===== config.mk =====
export PLATFORM = asap7
export DESIGN_NAME = booth_mul_seq
export DESIGN_NICKNAME = d
export VERILOG_FILES = /design/src/rtl/booth_mul_seq.sv
export SDC_FILE = /design/constraint.sdc
export NUM_CORES = 1
export LEC_CHECK = 0
export BUFFER_PORTS_ARGS = -buffer_cell BUFx3_ASAP7_75t_R
export CAP_MARGIN = 20
export CORE_ASPECT_RATIO = 1.5
export CORE_MARGIN = 0.75
export CORE_UTILIZATION = 50
export CORNER = TC
export CTS_BUF_LIST = BUFx16f_ASAP7_75t_R
export DETAILED_ROUTE_END_ITERATION = 8
export GPL_TIMING_DRIVEN = 1
export PLACE_DENSITY = 0.81
export SYNTH_ARGS = -nofsm -noshare
export SYNTH_HDL_FRONTEND = slang
export SYNTH_SLANG_ARGS = --single-unit

===== constraint.sdc =====
# times in ps, capacitances in fF
create_clock -name clk -period 1077 [get_ports clk]
set_input_delay 215.4 -clock clk [delete_from_list [all_inputs] [get_ports clk]]
set_output_delay 215.4 -clock clk [all_outputs]
set_load 10 [all_outputs]

===== src/rtl/booth_mul_seq.sv =====
// Iterative radix-4 Booth multiplier: one recoded digit per cycle, signed or unsigned operands.
// Optional early termination when the remaining multiplier digits are all zero: BOOTH_MUL_EARLY_EXIT_EN.
module booth_mul_seq #(
  parameter int WIDTH = 32
) (
  input  logic               clk,
  input  logic               rst_n,
  input  logic               start,
  input  logic               is_signed,
  input  logic [WIDTH-1:0]   a,
  input  logic [WIDTH-1:0]   b,
  output logic               busy,
  output logic               done,
  output logic [2*WIDTH-1:0] z
);

  localparam int N  = WIDTH / 2 + 1;
  localparam int CW = $clog2(N + 1);
  localparam int EW = WIDTH + 2;
  localparam int AW = WIDTH + 3;

  typedef enum logic [1:0] {IDLE = 2'd0, RUN = 2'd1, DONE = 2'd2} state_t;

  state_t             state_r, state_s;
  logic [EW-1:0]      a_r, mult_r, mult_s;
  logic [AW-1:0]      acc_r, acc_s, addend_s, operand_s, sum_s;
  logic               lb_r, lb_s;
  logic [CW-1:0]      cnt_r;
  logic [2:0]         dig_s;
  logic               run_s, last_s, finish_s, accept_s;
  logic [2*WIDTH-1:0] z_s;
`ifdef BOOTH_MUL_EARLY_EXIT_EN
  logic               signed_r;
  logic [EW-1:0]      rem_r, rem_s;
  logic [CW-1:0]      shamt_s;
  logic               exit_s;
`endif

  function automatic logic [EW-1:0] extend(input logic [WIDTH-1:0] v, input logic sgn);
    return {{2{sgn & v[WIDTH-1]}}, v};
  endfunction

  // Recoded digit flags {nonzero, double, negate} from {b[1], b[0], look-back}
  function automatic logic [2:0] booth_digit(input logic [2:0] trip);
    logic [2:0] d;
    case (trip)
      3'b000, 3'b111: d = 3'b000;
      3'b001, 3'b010: d = 3'b100;
      3'b011:         d = 3'b110;
      3'b100:         d = 3'b111;
      3'b101, 3'b110: d = 3'b101;
      default:        d = 3'b000;
    endcase
    return d;
  endfunction

  assign run_s    = (state_r == RUN);
  assign accept_s = start && (state_r != RUN);

  // One Booth iteration: single adder, then arithmetic shift of {acc, mult, look-back} by two
  always_comb begin
    dig_s = booth_digit({mult_r[1:0], lb_r});
    if (!dig_s[2]) begin
      addend_s = {AW{1'b0}};
    end else if (dig_s[1]) begin
      addend_s = {a_r, 1'b0};
    end else begin
      addend_s = {a_r[EW-1], a_r};
    end
    if (dig_s[0]) begin
      operand_s = ~addend_s;
    end else begin
      operand_s = addend_s;
    end
    sum_s  = acc_r + operand_s + {{(AW-1){1'b0}}, dig_s[0]};
    acc_s  = {{2{sum_s[AW-1]}}, sum_s[AW-1:2]};
    mult_s = {sum_s[1:0], mult_r[EW-1:2]};
    lb_s   = mult_r[1];
    last_s = (cnt_r == CW'(N - 1));
`ifdef BOOTH_MUL_EARLY_EXIT_EN
    // rem tracks the untouched multiplier bits; its sign fill mirrors the extended operand
    rem_s   = {{2{rem_r[EW-1]}}, rem_r[EW-1:2]};
    exit_s  = ((rem_s == {EW{1'b0}}) && !lb_s) ||
              (signed_r && (rem_s == {EW{1'b1}}) && lb_s);
    shamt_s = CW'(N - 1) - cnt_r;
    // Skipped iterations would only shift: apply all of them at once
    z_s      = (2*WIDTH)'($signed({acc_s, mult_s}) >>> {shamt_s, 1'b0});
    finish_s = last_s || exit_s;
`else
    z_s      = {acc_s[WIDTH-3:0], mult_s};
    finish_s = last_s;
`endif
  end

  // State register
  always_ff @(posedge clk) begin
    if (!rst_n) begin
      state_r <= IDLE;
    end else begin
      state_r <= state_s;
    end
  end

  // Next-state logic
  always_comb begin
    state_s = state_r;
    case (state_r)
      IDLE: begin
        if (start) state_s = RUN;
        else       state_s = IDLE;
      end
      RUN: begin
        if (finish_s) state_s = DONE;
        else          state_s = RUN;
      end
      DONE: begin
        if (start) state_s = RUN;
        else       state_s = IDLE;
      end
      default: state_s = IDLE;
    endcase
  end

  // Operand capture and iteration datapath
  always_ff @(posedge clk) begin
    if (!rst_n) begin
      a_r      <= {EW{1'b0}};
      mult_r   <= {EW{1'b0}};
      acc_r    <= {AW{1'b0}};
      lb_r     <= 1'b0;
      cnt_r    <= {CW{1'b0}};
`ifdef BOOTH_MUL_EARLY_EXIT_EN
      signed_r <= 1'b0;
      rem_r    <= {EW{1'b0}};
`endif
    end else if (accept_s) begin
      a_r      <= extend(a, is_signed);
      mult_r   <= extend(b, is_signed);
      acc_r    <= {AW{1'b0}};
      lb_r     <= 1'b0;
      cnt_r    <= {CW{1'b0}};
`ifdef BOOTH_MUL_EARLY_EXIT_EN
      signed_r <= is_signed;
      rem_r    <= extend(b, is_signed);
`endif
    end else if (run_s) begin
      acc_r    <= acc_s;
      mult_r   <= mult_s;
      lb_r     <= lb_s;
      cnt_r    <= cnt_r + CW'(1);
`ifdef BOOTH_MUL_EARLY_EXIT_EN
      rem_r    <= rem_s;
`endif
    end
  end

  // Registered status and result
  always_ff @(posedge clk) begin
    if (!rst_n) begin
      busy <= 1'b0;
      done <= 1'b0;
      z    <= {(2*WIDTH){1'b0}};
    end else begin
      busy <= (state_s == RUN);
      done <= run_s && finish_s;
      if (run_s && finish_s) begin
        z <= z_s;
      end
    end
  end

endmodule


==> results of run 1 <==
## synthesized netlist by cell type, types with 2 or more instances
cell type | number | share of area [%]
AOI221x1 | 8 | 0.97
AOI22x1 | 2 | 0.17
OAI21x1 | 4 | 0.28
OR2x2 | 21 | 1.1
INVx2 | 3 | 0.10
AND5x1 | 2 | 0.14
AO32x1 | 3 | 0.21
AND3x1 | 30 | 1.6
OA22x2 | 2 | 0.17
AO31x2 | 17 | 2.4
NOR2x1 | 50 | 2.6
OAI22x1 | 3 | 0.26
OA221x2 | 3 | 0.42
AO221x1 | 2 | 0.17
BUFx3 | 9 | 0.47
XOR2x2 | 48 | 4.6
INVx1 | 126 | 3.3
NAND2x1 | 142 | 7.4
AOI21x1 | 3 | 0.21
MAJx2 | 31 | 2.4
XNOR2x2 | 41 | 3.9
FAx1 | 2 | 0.24
OR3x1 | 31 | 1.6
OR4x1 | 66 | 4.0
AND2x2 | 31 | 1.6
OA31x2 | 29 | 3.8
AND4x1 | 41 | 2.5
DFFHQNx1 | 172 | 30
AO22x1 | 2 | 0.16
OA211x2 | 158 | 11
AO211x2 | 2 | 0.28
BUFx2 | 86 | 3.7
AO21x1 | 81 | 4.2
BUFx6f | 2 | 0.17
OA21x2 | 58 | 3.5
## cells in the final DEF (no fill, tap or decap), types with 2 or more instances in the layout
cell type / count
AO31x2: 17
OAI22x1: 3
OA31x2: 29
INVx1: 127
AOI21x1: 3
BUFx3: 144
OR4x1: 66
AND3x1: 30
AO22x1: 2
OA211x2: 158
AND2x2: 31
AO211x2: 2
AND5x1: 2
NOR2x1: 50
INVx3: 2
XNOR2x2: 41
NAND2x1: 142
OA221x2: 3
BUFx16f: 20
OAI21x1: 4
XOR2x2: 48
OA22x2: 2
FAx1: 2
INVx2: 8
AOI22x1: 2
OR3x1: 31
MAJx2: 31
CKINVDCx5p33: 2
AO32x1: 3
OR2x2: 21
AO221x1: 2
OA21x2: 58
INVx6: 2
AO21x1: 81
AND4x1: 41
AOI221x1: 8
DFFHQNx1: 171
## worst max-delay path by stage
stage / startpoint / endpoint / cells past startpoint
global placement: mult_r[1] / acc_r[28] / 14
finish: mult_r[1] / acc_r[24] / 14
detailed placement: mult_r[1] / acc_r[28] / 14
global route: mult_r[1] / acc_r[28] / 14
CTS: mult_r[1] / acc_r[24] / 14
floorplan: mult_r[1] / acc_r[24] / 15
## area by class of cell
type,count,area [sq um]
flip-flops and latches,172,50.2
inverters,129,5.69
fillers,1694,145
clock buffers,20,6.42
well taps,164,4.78
multi-input cells,920,105
clock inverters,12,1.36
repair buffers,144,12.6
## per-layer routing
metal | global-route usage (%) | up-vias | part of all wire, %
M1 | - | 4817 | -
M2 | 23.6 | 6792 | 35
M3 | 24.3 | 729 | 52
M4 | 3.31 | 125 | 9.3
M5 | 3.60 | 0 | 3.5
M6 | 0 | 0 | 0
M7 | 0 | - | 0
## through the flow
step | power, W | utilization (%) | std cells
after floorplan | 0.000347 | - | 1319
after global placement | 0.000363 | 53.8 | 1529
after detailed placement | 0.000364 | 53.8 | 1529
after CTS | 0.000578 | 56.1 | 1561
after global routing | 0.000591 | 56.1 | 1561
final | 0.000578 | 56.1 | 1561
## logic make-up after synthesis
family | share of synthesized area, %
simple gates | 22.7
flops | 29.8
buf+inv | 7.82
compound gates | 28.4
fa+ha+maj | 2.66
xor+xnor | 8.59
## critical path, stage by stage, from the launching register on
cell and delay (ps):
DFFHQNx2 136, INVx2 105, AND4x1 40, AOI221x1 22, INVx1 22, FAx1 40
INVx1 26, OR4x1 40, MAJx2 31, AO33x2 45, AOI221x1 32, OA31x2 43
OA21x2 25, XOR2x2 27, OA211x2 31
## sequential cells by signal, summed over array words and instances (netlist names)
| register | flops |
|---|---|
| a_r | 33 |
| acc_r | 33 |
| cnt_r | 5 |
| lb_r | 1 |
| mult_r | 34 |
| state_r | 2 |
| z | 64 |
## report_power, final
| group | internal (W) | switching, W |
|---|---|---|
| Combinational | 0.0000698 | 0.0000752 |
| Clock | 0.000131 | 0.0000852 |
| Sequential | 0.000203 | 0.0000132 |
| Total | 0.000404 | 0.000173 |
==> results.json, run 1 <==
{
  "dpl_worst_slack_ps": 394,
  "place_congestion": 0.605,
  "cts_setup_buffers": 0,
  "die-area_sq_um": 395,
  "synthFlopType": "DFFHQNx1",
  "htree_levels": 4,
  "hold_viol": 0,
  "wl_m4_um": 343,
  "clock_latency_ps": 62,
  "final_nets": 1454,
  "cp.arrival_ps": 753,
  "async_reset_ff_share_pct": 0,
  "syn-instance-count": 1319,
  "vias": 12463,
  "clockBufferDepth": 2,
  "ant_nets": 0,
  "critical_path.max_fanout": 48,
  "path_clk_slew_ps": 13,
  "drtIter0Drc": 315,
  "worst_slack_ps": 377,
  "drt_wl_total_um": 3700,
  "grt_use_total_pct": 11.3,
  "hold_path_startpoint": "cnt_r[3]",
  "synth_nets": 1389,
  "max-vdd-ir-drop_mv": 1.66,
  "cts_tree": "built",
  "start_util_pct": 50.8,
  "critPathKind": "flop to flop",
  "holdPathStages": 2,
  "ys_seq_elements": 172,
  "regToRegEndpoint": "acc_r[24]",
  "p_leak_nw": 179,
  "fmaxAchievable_ghz": 1.43,
  "synth-warning-count": 1,
  "worst_slew_pin_slew_ps": 245,
  "critPathRequiredTime_ps": 1130,
  "outcome": "complete, no violations",
  "root_buffer": "BUFx16f",
  "first_pass_iters": 5,
  "ios": 134,
  "antenna_cells": 0,
  "cts_sinks": 172,
  "post_cts_resized": 0,
  "r2r-start": "mult_r[1]",
  "num_rows": 82,
  "wl_m3_um": 1940,
  "setup.worst_path.start_class": "flop",
  "wl_m2_um": 1280,
  "wire_per_inst_um": 2.37,
  "drcViolationCount": 0,
  "holdWs_ps": 69.9,
  "ctsHoldBuffers": 0,
  "placed_cell_area_sq_um": 178,
  "slew_headroom_pct": 23.5,
  "reg2reg_slack_ps": 377,
  "rsz0062_at_grt": "false",
  "area_growth_pct": 10.5,
  "grt-ovfl-total": 0,
  "grt_max_degree": 80,
  "setup_viol": 0,
  "p_per_area_nw_per_um2": 3110,
  "synth_cell_types": 43,
  "fin_crit_ps": 700,
  "grt_pass1_wl_um": 5800,
  "dp_hpwl_um": 2660,
  "core_sq_um": 331,
  "cap_viol_max_count": 0,
  "io_buffers": 133,
  "avgSynthCellArea_sq_um": 0.128,
  "via_per_inst": 7.98,
  "stdcell_area_sq_um": 186,
  "grt_pass1_vias": 11572,
  "min_path_type": "flop to flop",
  "cts_made_buffers": 17,
  "cp-end-kind": "flop",
  "die_height_um": 24.0,
  "finalCritPeriodShare_pct": 65.0,
  "drv_slew": 0,
  "r2r_cells": 14,
  "seq_area_frac_synth_pct": 29.8,
  "min_to": "cnt_r[3]",
  "die_w_um": 16.5,
  "fin_tns_setup_ps": 0,
  "syn-cell-area_sq_um": 168,
  "drive_gt1_share_pct": 44.6,
  "clock_skew_ps": 7.01
}
No activity file was read; power rests on OpenSTA's default activity.
==> run 2, diff against run 1 <==
--- a/config.mk
+++ b/config.mk
@@ -14,7 +14,7 @@
 export CTS_BUF_LIST = BUFx16f_ASAP7_75t_R
 export DETAILED_ROUTE_END_ITERATION = 8
 export GPL_TIMING_DRIVEN = 1
-export PLACE_DENSITY = 0.81
+export PLACE_DENSITY = 0.84
 export SYNTH_ARGS = -nofsm -noshare
 export SYNTH_HDL_FRONTEND = slang
 export SYNTH_SLANG_ARGS = --single-unit
==> constraint.sdc (replaced) <==
# times in ps, capacitances in fF
create_clock -name clk -period 600 [get_ports clk]
set_input_delay 120 -clock clk [delete_from_list [all_inputs] [get_ports clk]]
set_output_delay 120 -clock clk [all_outputs]
set_load 10 [all_outputs]
==> run 2 against run 1 <==
Against the previous run: final cell count grew 0.45%; combinational power up 81%; critical path type unchanged; worst hold slack better by 0.39 ps; clock power increased by 62%; largest cell class unchanged; setup slack lost 360 ps.
==> results.json, run 2 (synthesis results as in run 1) <==
{
  "outcome": "complete, no violations",
  "multi_input_area_sq_um": 105,
  "fmaxAchievable_ghz": 1.71,
  "utilization_pct": 56.0,
  "cts_made_buffers": 17,
  "cap_viol_max_count": 0,
  "setup.worst_path.start_class": "flop",
  "min_to": "cnt_r[1]",
  "worst_slew_pin_slew_ps": 248,
  "hold_path_startpoint": "cnt_r[1]",
  "slew_headroom_pct": 22.5,
  "final_nets": 1462,
  "cts_sinks": 172,
  "cts_setup_buffers": 0,
  "max-vdd-ir-drop_mv": 2.44,
  "num_rows": 82,
  "dp.cells": 1537,
  "die_height_um": 24.0,
  "clock_skew_ps": 18.6,
  "via_per_inst": 7.96,
  "fin_crit_ps": 584,
  "reg2reg_slack_ps": 16,
  "p_per_area_nw_per_um2": 5380,
  "p_leak_nw": 179,
  "area_growth_pct": 10.3,
  "drv_slew": 0,
  "post_cts_resized": 0,
  "drcViolationCount": 0,
  "regToRegEndpoint": "acc_r[32]",
  "dp_hpwl_um": 2700,
  "mostFrequentLayoutCell": "DFFHQNx1",
  "min_path_type": "flop to flop",
  "largest_reg_flops": 64,
  "critPathKind": "flop to flop",
  "clock_latency_ps": 71,
  "wl_m2_um": 1270,
  "cp-end-kind": "flop",
  "holdPathStages": 2,
  "ff_latch_area_sq_um": 50.2,
  "grt_max_degree": 99,
  "ctsHoldBuffers": 0,
  "fillCellCount": 1677,
  "cts_tree": "built",
  "clockBufferDepth": 2,
  "root_buffer": "BUFx16f",
  "r2r_cells": 13,
  "die_w_um": 16.5,
  "grt-ovfl-total": 0,
  "antenna_cells": 0,
  "wl_m4_um": 338,
  "ant_nets": 0,
  "finalCritPeriodShare_pct": 97.3,
  "start_util_pct": 50.8,
  "critical_path.max_fanout": 36,
  "first_pass_iters": 5,
  "ios": 134,
  "drtIter0Drc": 240,
  "grt_pass1_wl_um": 5770,
  "rsz0062_at_grt": "false",
  "place_congestion": 0.612,
  "htree_levels": 4,
  "grt_use_total_pct": 11.3,
  "r2r-start": "lb_r",
  "instances_no_fill": 1568,
  "grt_pass1_vias": 11661,
  "io_buffers": 133,
  "vias": 12481,
  "wl_m3_um": 1880,
  "largestRegisters": "z: 64 flops, mult_r: 34 flops",
  "die-area_sq_um": 395,
  "drt_wl_total_um": 3650,
  "top_register": "z",
  "core_sq_um": 331,
  "mostFrequentLayoutCells": "DFFHQNx1, OA211x2, BUFx3",
  "cp.arrival_ps": 634,
  "fin_tns_setup_ps": 0,
  "setup_viol": 0,
  "critPathRequiredTime_ps": 649,
  "hold_viol": 0,
  "path_clk_slew_ps": 13,
  "drive_gt1_share_pct": 44.7,
  "wire_per_inst_um": 2.33
}
## run 2: layout make-up
cell class,instances,area share [%]
inverters,129,3.06
multi-input cells,920,56.5
clock buffers,17,2.94
flip-flops and latches,172,27.0
well taps,164,2.58
clock inverters,14,0.550
repair buffers,152,7.29
## run 2: worst max-delay path, cell delays in order, from the launching register on
cell,delay [ps]
DFFHQNx1,84
XOR2x2,54
BUFx6f,34
NAND2x1,39
AND3x1,44
XNOR2x2,51
OR4x1,53
OR3x1,35
AO211x2,26
AO21x1,20
AND2x2,21
FAx1,23
NAND2x1,12
OA211x2,41
## run 2: report_power, final
| part | switching [W] | internal [W] | total (W) |
|---|---|---|---|
| Sequential | 0.0000217 | 0.000365 | 0.000386 |
| Combinational | 0.000137 | 0.000126 | 0.000263 |
| Clock | 0.000148 | 0.000202 | 0.000350 |
| Total | 0.000306 | 0.000692 | 0.000998 |
## run 2: through the flow
step | setup WS [ps] | cell area [sq um] | hold slack, ps | power [W]
floorplan | 76.1 | 168 | 66.8 | 0.000623
global placement | 59.5 | 179 | 69.2 | 0.000652
detailed placement | 52.8 | 179 | 71.1 | 0.000655
CTS | 45.8 | 186 | 71.4 | 0.000999
global route | 4.76 | 186 | 73.4 | 0.00102
finish | 15.9 | 186 | 70.3 | 0.000998
## run 2: per-layer routing
layer,share of wire [%],track usage [%],vias up
M2,35,23.9,6740
M4,9.3,3.04,139
M3,52,23.6,771
M6,0,0,0
M5,4.2,4.11,0
M1,-,-,4831
M7,0,0,-
## run 2: how the worst max path moves through the flow
stage               from   endpoint  depth (start not counted)
2_1_floorplan  mult_r[1]  acc_r[24]                         15
3_3_place_gp        lb_r  acc_r[31]                         12
3_5_place_dp        lb_r  acc_r[31]                         12
4_1_cts             lb_r  acc_r[32]                         13
5_1_grt             lb_r  acc_r[32]                         13
6_report            lb_r  acc_r[32]                         13
==> run 3, diff against run 2 <==
--- a/config.mk
+++ b/config.mk
@@ -14,7 +14,8 @@
 export CTS_BUF_LIST = BUFx16f_ASAP7_75t_R
 export DETAILED_ROUTE_END_ITERATION = 8
 export GPL_TIMING_DRIVEN = 1
-export PLACE_DENSITY = 0.84
+export PLACE_DENSITY = 0.81
+export SETUP_SLACK_MARGIN = 30.0
 export SYNTH_ARGS = -nofsm -noshare
 export SYNTH_HDL_FRONTEND = slang
 export SYNTH_SLANG_ARGS = --single-unit
==> constraint.sdc (replaced) <==
# times in ps, capacitances in fF
create_clock -name clk -period 735 [get_ports clk]
set_input_delay 147 -clock clk [delete_from_list [all_inputs] [get_ports clk]]
set_output_delay 147 -clock clk [all_outputs]
set_load 10 [all_outputs]
==> run 3 against run 2 <==
Against the previous run: critical path depth rose by 1; clock power fell by 9.4%; sequential share of layout area fell by 0.17 points; setup slack improved by 79 ps; combinational power fell by 19%; via count rose by 0.40%; clock skew fell by 11 ps; first-iteration DRC count rose by 21%; die area did not move; fmax fell by 8.8%; largest power group is now the clock network.
==> results.json, run 3 (synthesis results as in run 1) <==
{
  "cts_setup_buffers": 0,
  "wl_m4_um": 345,
  "ctsHoldBuffers": 0,
  "wl_m2_um": 1300,
  "largestRegisters": "z: 64 flops, mult_r: 34 flops",
  "place_congestion": 0.588,
  "min_path_type": "flop to flop",
  "final_nets": 1456,
  "path_clk_slew_ps": 14,
  "die_w_um": 16.5,
  "crit_path_max_incr_delay_ps": 104,
  "setup_viol": 0,
  "drcViolationCount": 0,
  "drt_wl_total_um": 3720,
  "mostFrequentLayoutCells": "DFFHQNx1, OA211x2, NAND2x1, BUFx3, INVx1",
  "dp_hpwl_um": 2680,
  "p_per_area_nw_per_um2": 4540,
  "critPathKind": "flop to flop",
  "power_switching_w": 0.000261,
  "max-vdd-ir-drop_mv": 2.54,
  "grt-ovfl-total": 0,
  "ant_nets": 0,
  "fmaxAchievable_ghz": 1.56,
  "mostFrequentLayoutCell": "DFFHQNx1",
  "grt_pass1_wl_um": 5830,
  "largest_reg_flops": 64,
  "pwr-share-comb_pct": 25.3,
  "outcome": "complete, no violations",
  "ios": 134,
  "rsz0062_at_grt": "false",
  "m2_usage_pct": 23.8,
  "top_usage_layer": "M3",
  "cap_viol_max_count": 0,
  "swShare_pct": 30.8,
  "grt_pass1_vias": 11497,
  "clockBufferDepth": 2,
  "area_growth_pct": 11.0,
  "cts_sinks": 172,
  "grt_use_total_pct": 11.4,
  "fin_crit_ps": 640,
  "reg2reg_slack_ps": 95,
  "via_per_inst": 8.02,
  "fin_tns_setup_ps": 0,
  "die_height_um": 24.0,
  "worst_slew_pin_slew_ps": 238,
  "p_leak_nw": 180,
  "critPathRequiredTime_ps": 788,
  "post_cts_resized": 0,
  "top_register": "z",
  "crit_path_top_delay_cell": "DFFHQNx2",
  "grt_max_degree": 83,
  "critical_path.max_fanout": 36,
  "grtUsagem3_pct": 24.8,
  "antenna_cells": 0,
  "first_pass_iters": 4,
  "wire_per_inst_um": 2.38,
  "cp-end-kind": "flop",
  "io_buffers": 133,
  "p_clk_share_pct": 37.4,
  "drive_gt1_share_pct": 44.7,
  "cp.arrival_ps": 693,
  "hold_viol": 0,
  "vias": 12531,
  "drv_slew": 0,
  "pwr-share-seq_pct": 37.3,
  "gr-usage-m4_pct": 3.62,
  "cts_tree": "built",
  "cts_made_buffers": 17,
  "htree_levels": 4,
  "num_rows": 82,
  "slew_headroom_pct": 25.6,
  "drtIter0Drc": 291,
  "p_int_w": 0.000586,
  "core_sq_um": 331,
  "clock_latency_ps": 63,
  "setup.worst_path.start_class": "flop",
  "placed_cell_area_sq_um": 179,
  "path_cells": "INVx2 > AND4x1 > AOI221x1 > INVx1 > FAx1 > INVx1 > OR4x1 > MAJx2 > AO33x2 > AOI221x1 > OA31x2 > OA21x2 > XOR2x2 > OA211x2",
  "root_buffer": "BUFx16f",
  "clock_skew_ps": 8.05,
  "start_util_pct": 50.8,
  "stdcell_area_sq_um": 187,
  "die-area_sq_um": 395,
  "wl_m3_um": 1980,
  "finalCritPeriodShare_pct": 87.1
}
run 3: cell count changes in the layout (fill, tap and decap cells not counted):
cell          before  now
INVx1            129  126
BUFx3            148  142
INVx2              7    6
BUFx16f           17   19
INVx6              0    2
CKINVDCx6p67       0    1
INVx5              5    2
CKINVDCx5p33       0    3
run 3: power by group through the flow:
stage / Clock, W / Sequential (W) / Combinational (W)
2_1_floorplan: 0 / 0.000319 / 0.000189
3_3_place_gp: 0 / 0.000323 / 0.000209
3_5_place_dp: 0 / 0.000323 / 0.000211
4_1_cts: 0.000319 / 0.000316 / 0.000212
5_1_grt: 0.000328 / 0.000317 / 0.000221
6_report: 0.000317 / 0.000316 / 0.000214
run 3: critical path: cells and delay by family (launching register included):
kind | cells | cell delay [ps]
buffers and inverters | 3 | 124
flip-flops | 1 | 104
AND/OR/NAND/NOR | 2 | 79
XOR/XNOR | 1 | 27
AO/OA/AOI/OAI | 6 | 203
adder cells (fa/ha/maj) | 2 | 73
run 3: path summary, 6_finish.rpt:
check | startpoint | to | cells after the start
worst min register to register | cnt_r[1] | cnt_r[1] | 2
worst min-delay path | cnt_r[1] | cnt_r[1] | 2
worst max register to register | mult_r[1] | acc_r[24] | 14
worst max-delay path | mult_r[1] | acc_r[24] | 14
run 3: per-stage QoR:
stage          worst slack [ps]  utilization, %  total power (W)  hold WS, ps  std cells
5_1_grt                    89.6            56.4         0.000866         72.2       1563
4_1_cts                     109            56.4         0.000847         69.7       1563
3_3_place_gp                120            53.9         0.000532         69.2       1531
6_report                   94.8            56.4         0.000847         69.9       1563
2_1_floorplan               211               -         0.000509         66.8       1319
3_5_place_dp                113            53.9         0.000534         69.4       1531
run 3: layout make-up:
class                   instances  area [sq um]
clock buffers                  19          6.09
clock inverters                13          2.07
fillers                      1695           144
inverters                     129          5.69
multi-input cells             920           105
flip-flops and latches        172          50.2
well taps                     164          4.78
repair buffers                146          13.0
run 3: per-layer routing:
metal,up-vias,part of all wire [%]
M7,-,0
M6,0,0
M5,0,2.6
M4,93,9.3
M3,742,53
M2,6875,35
M1,4821,-
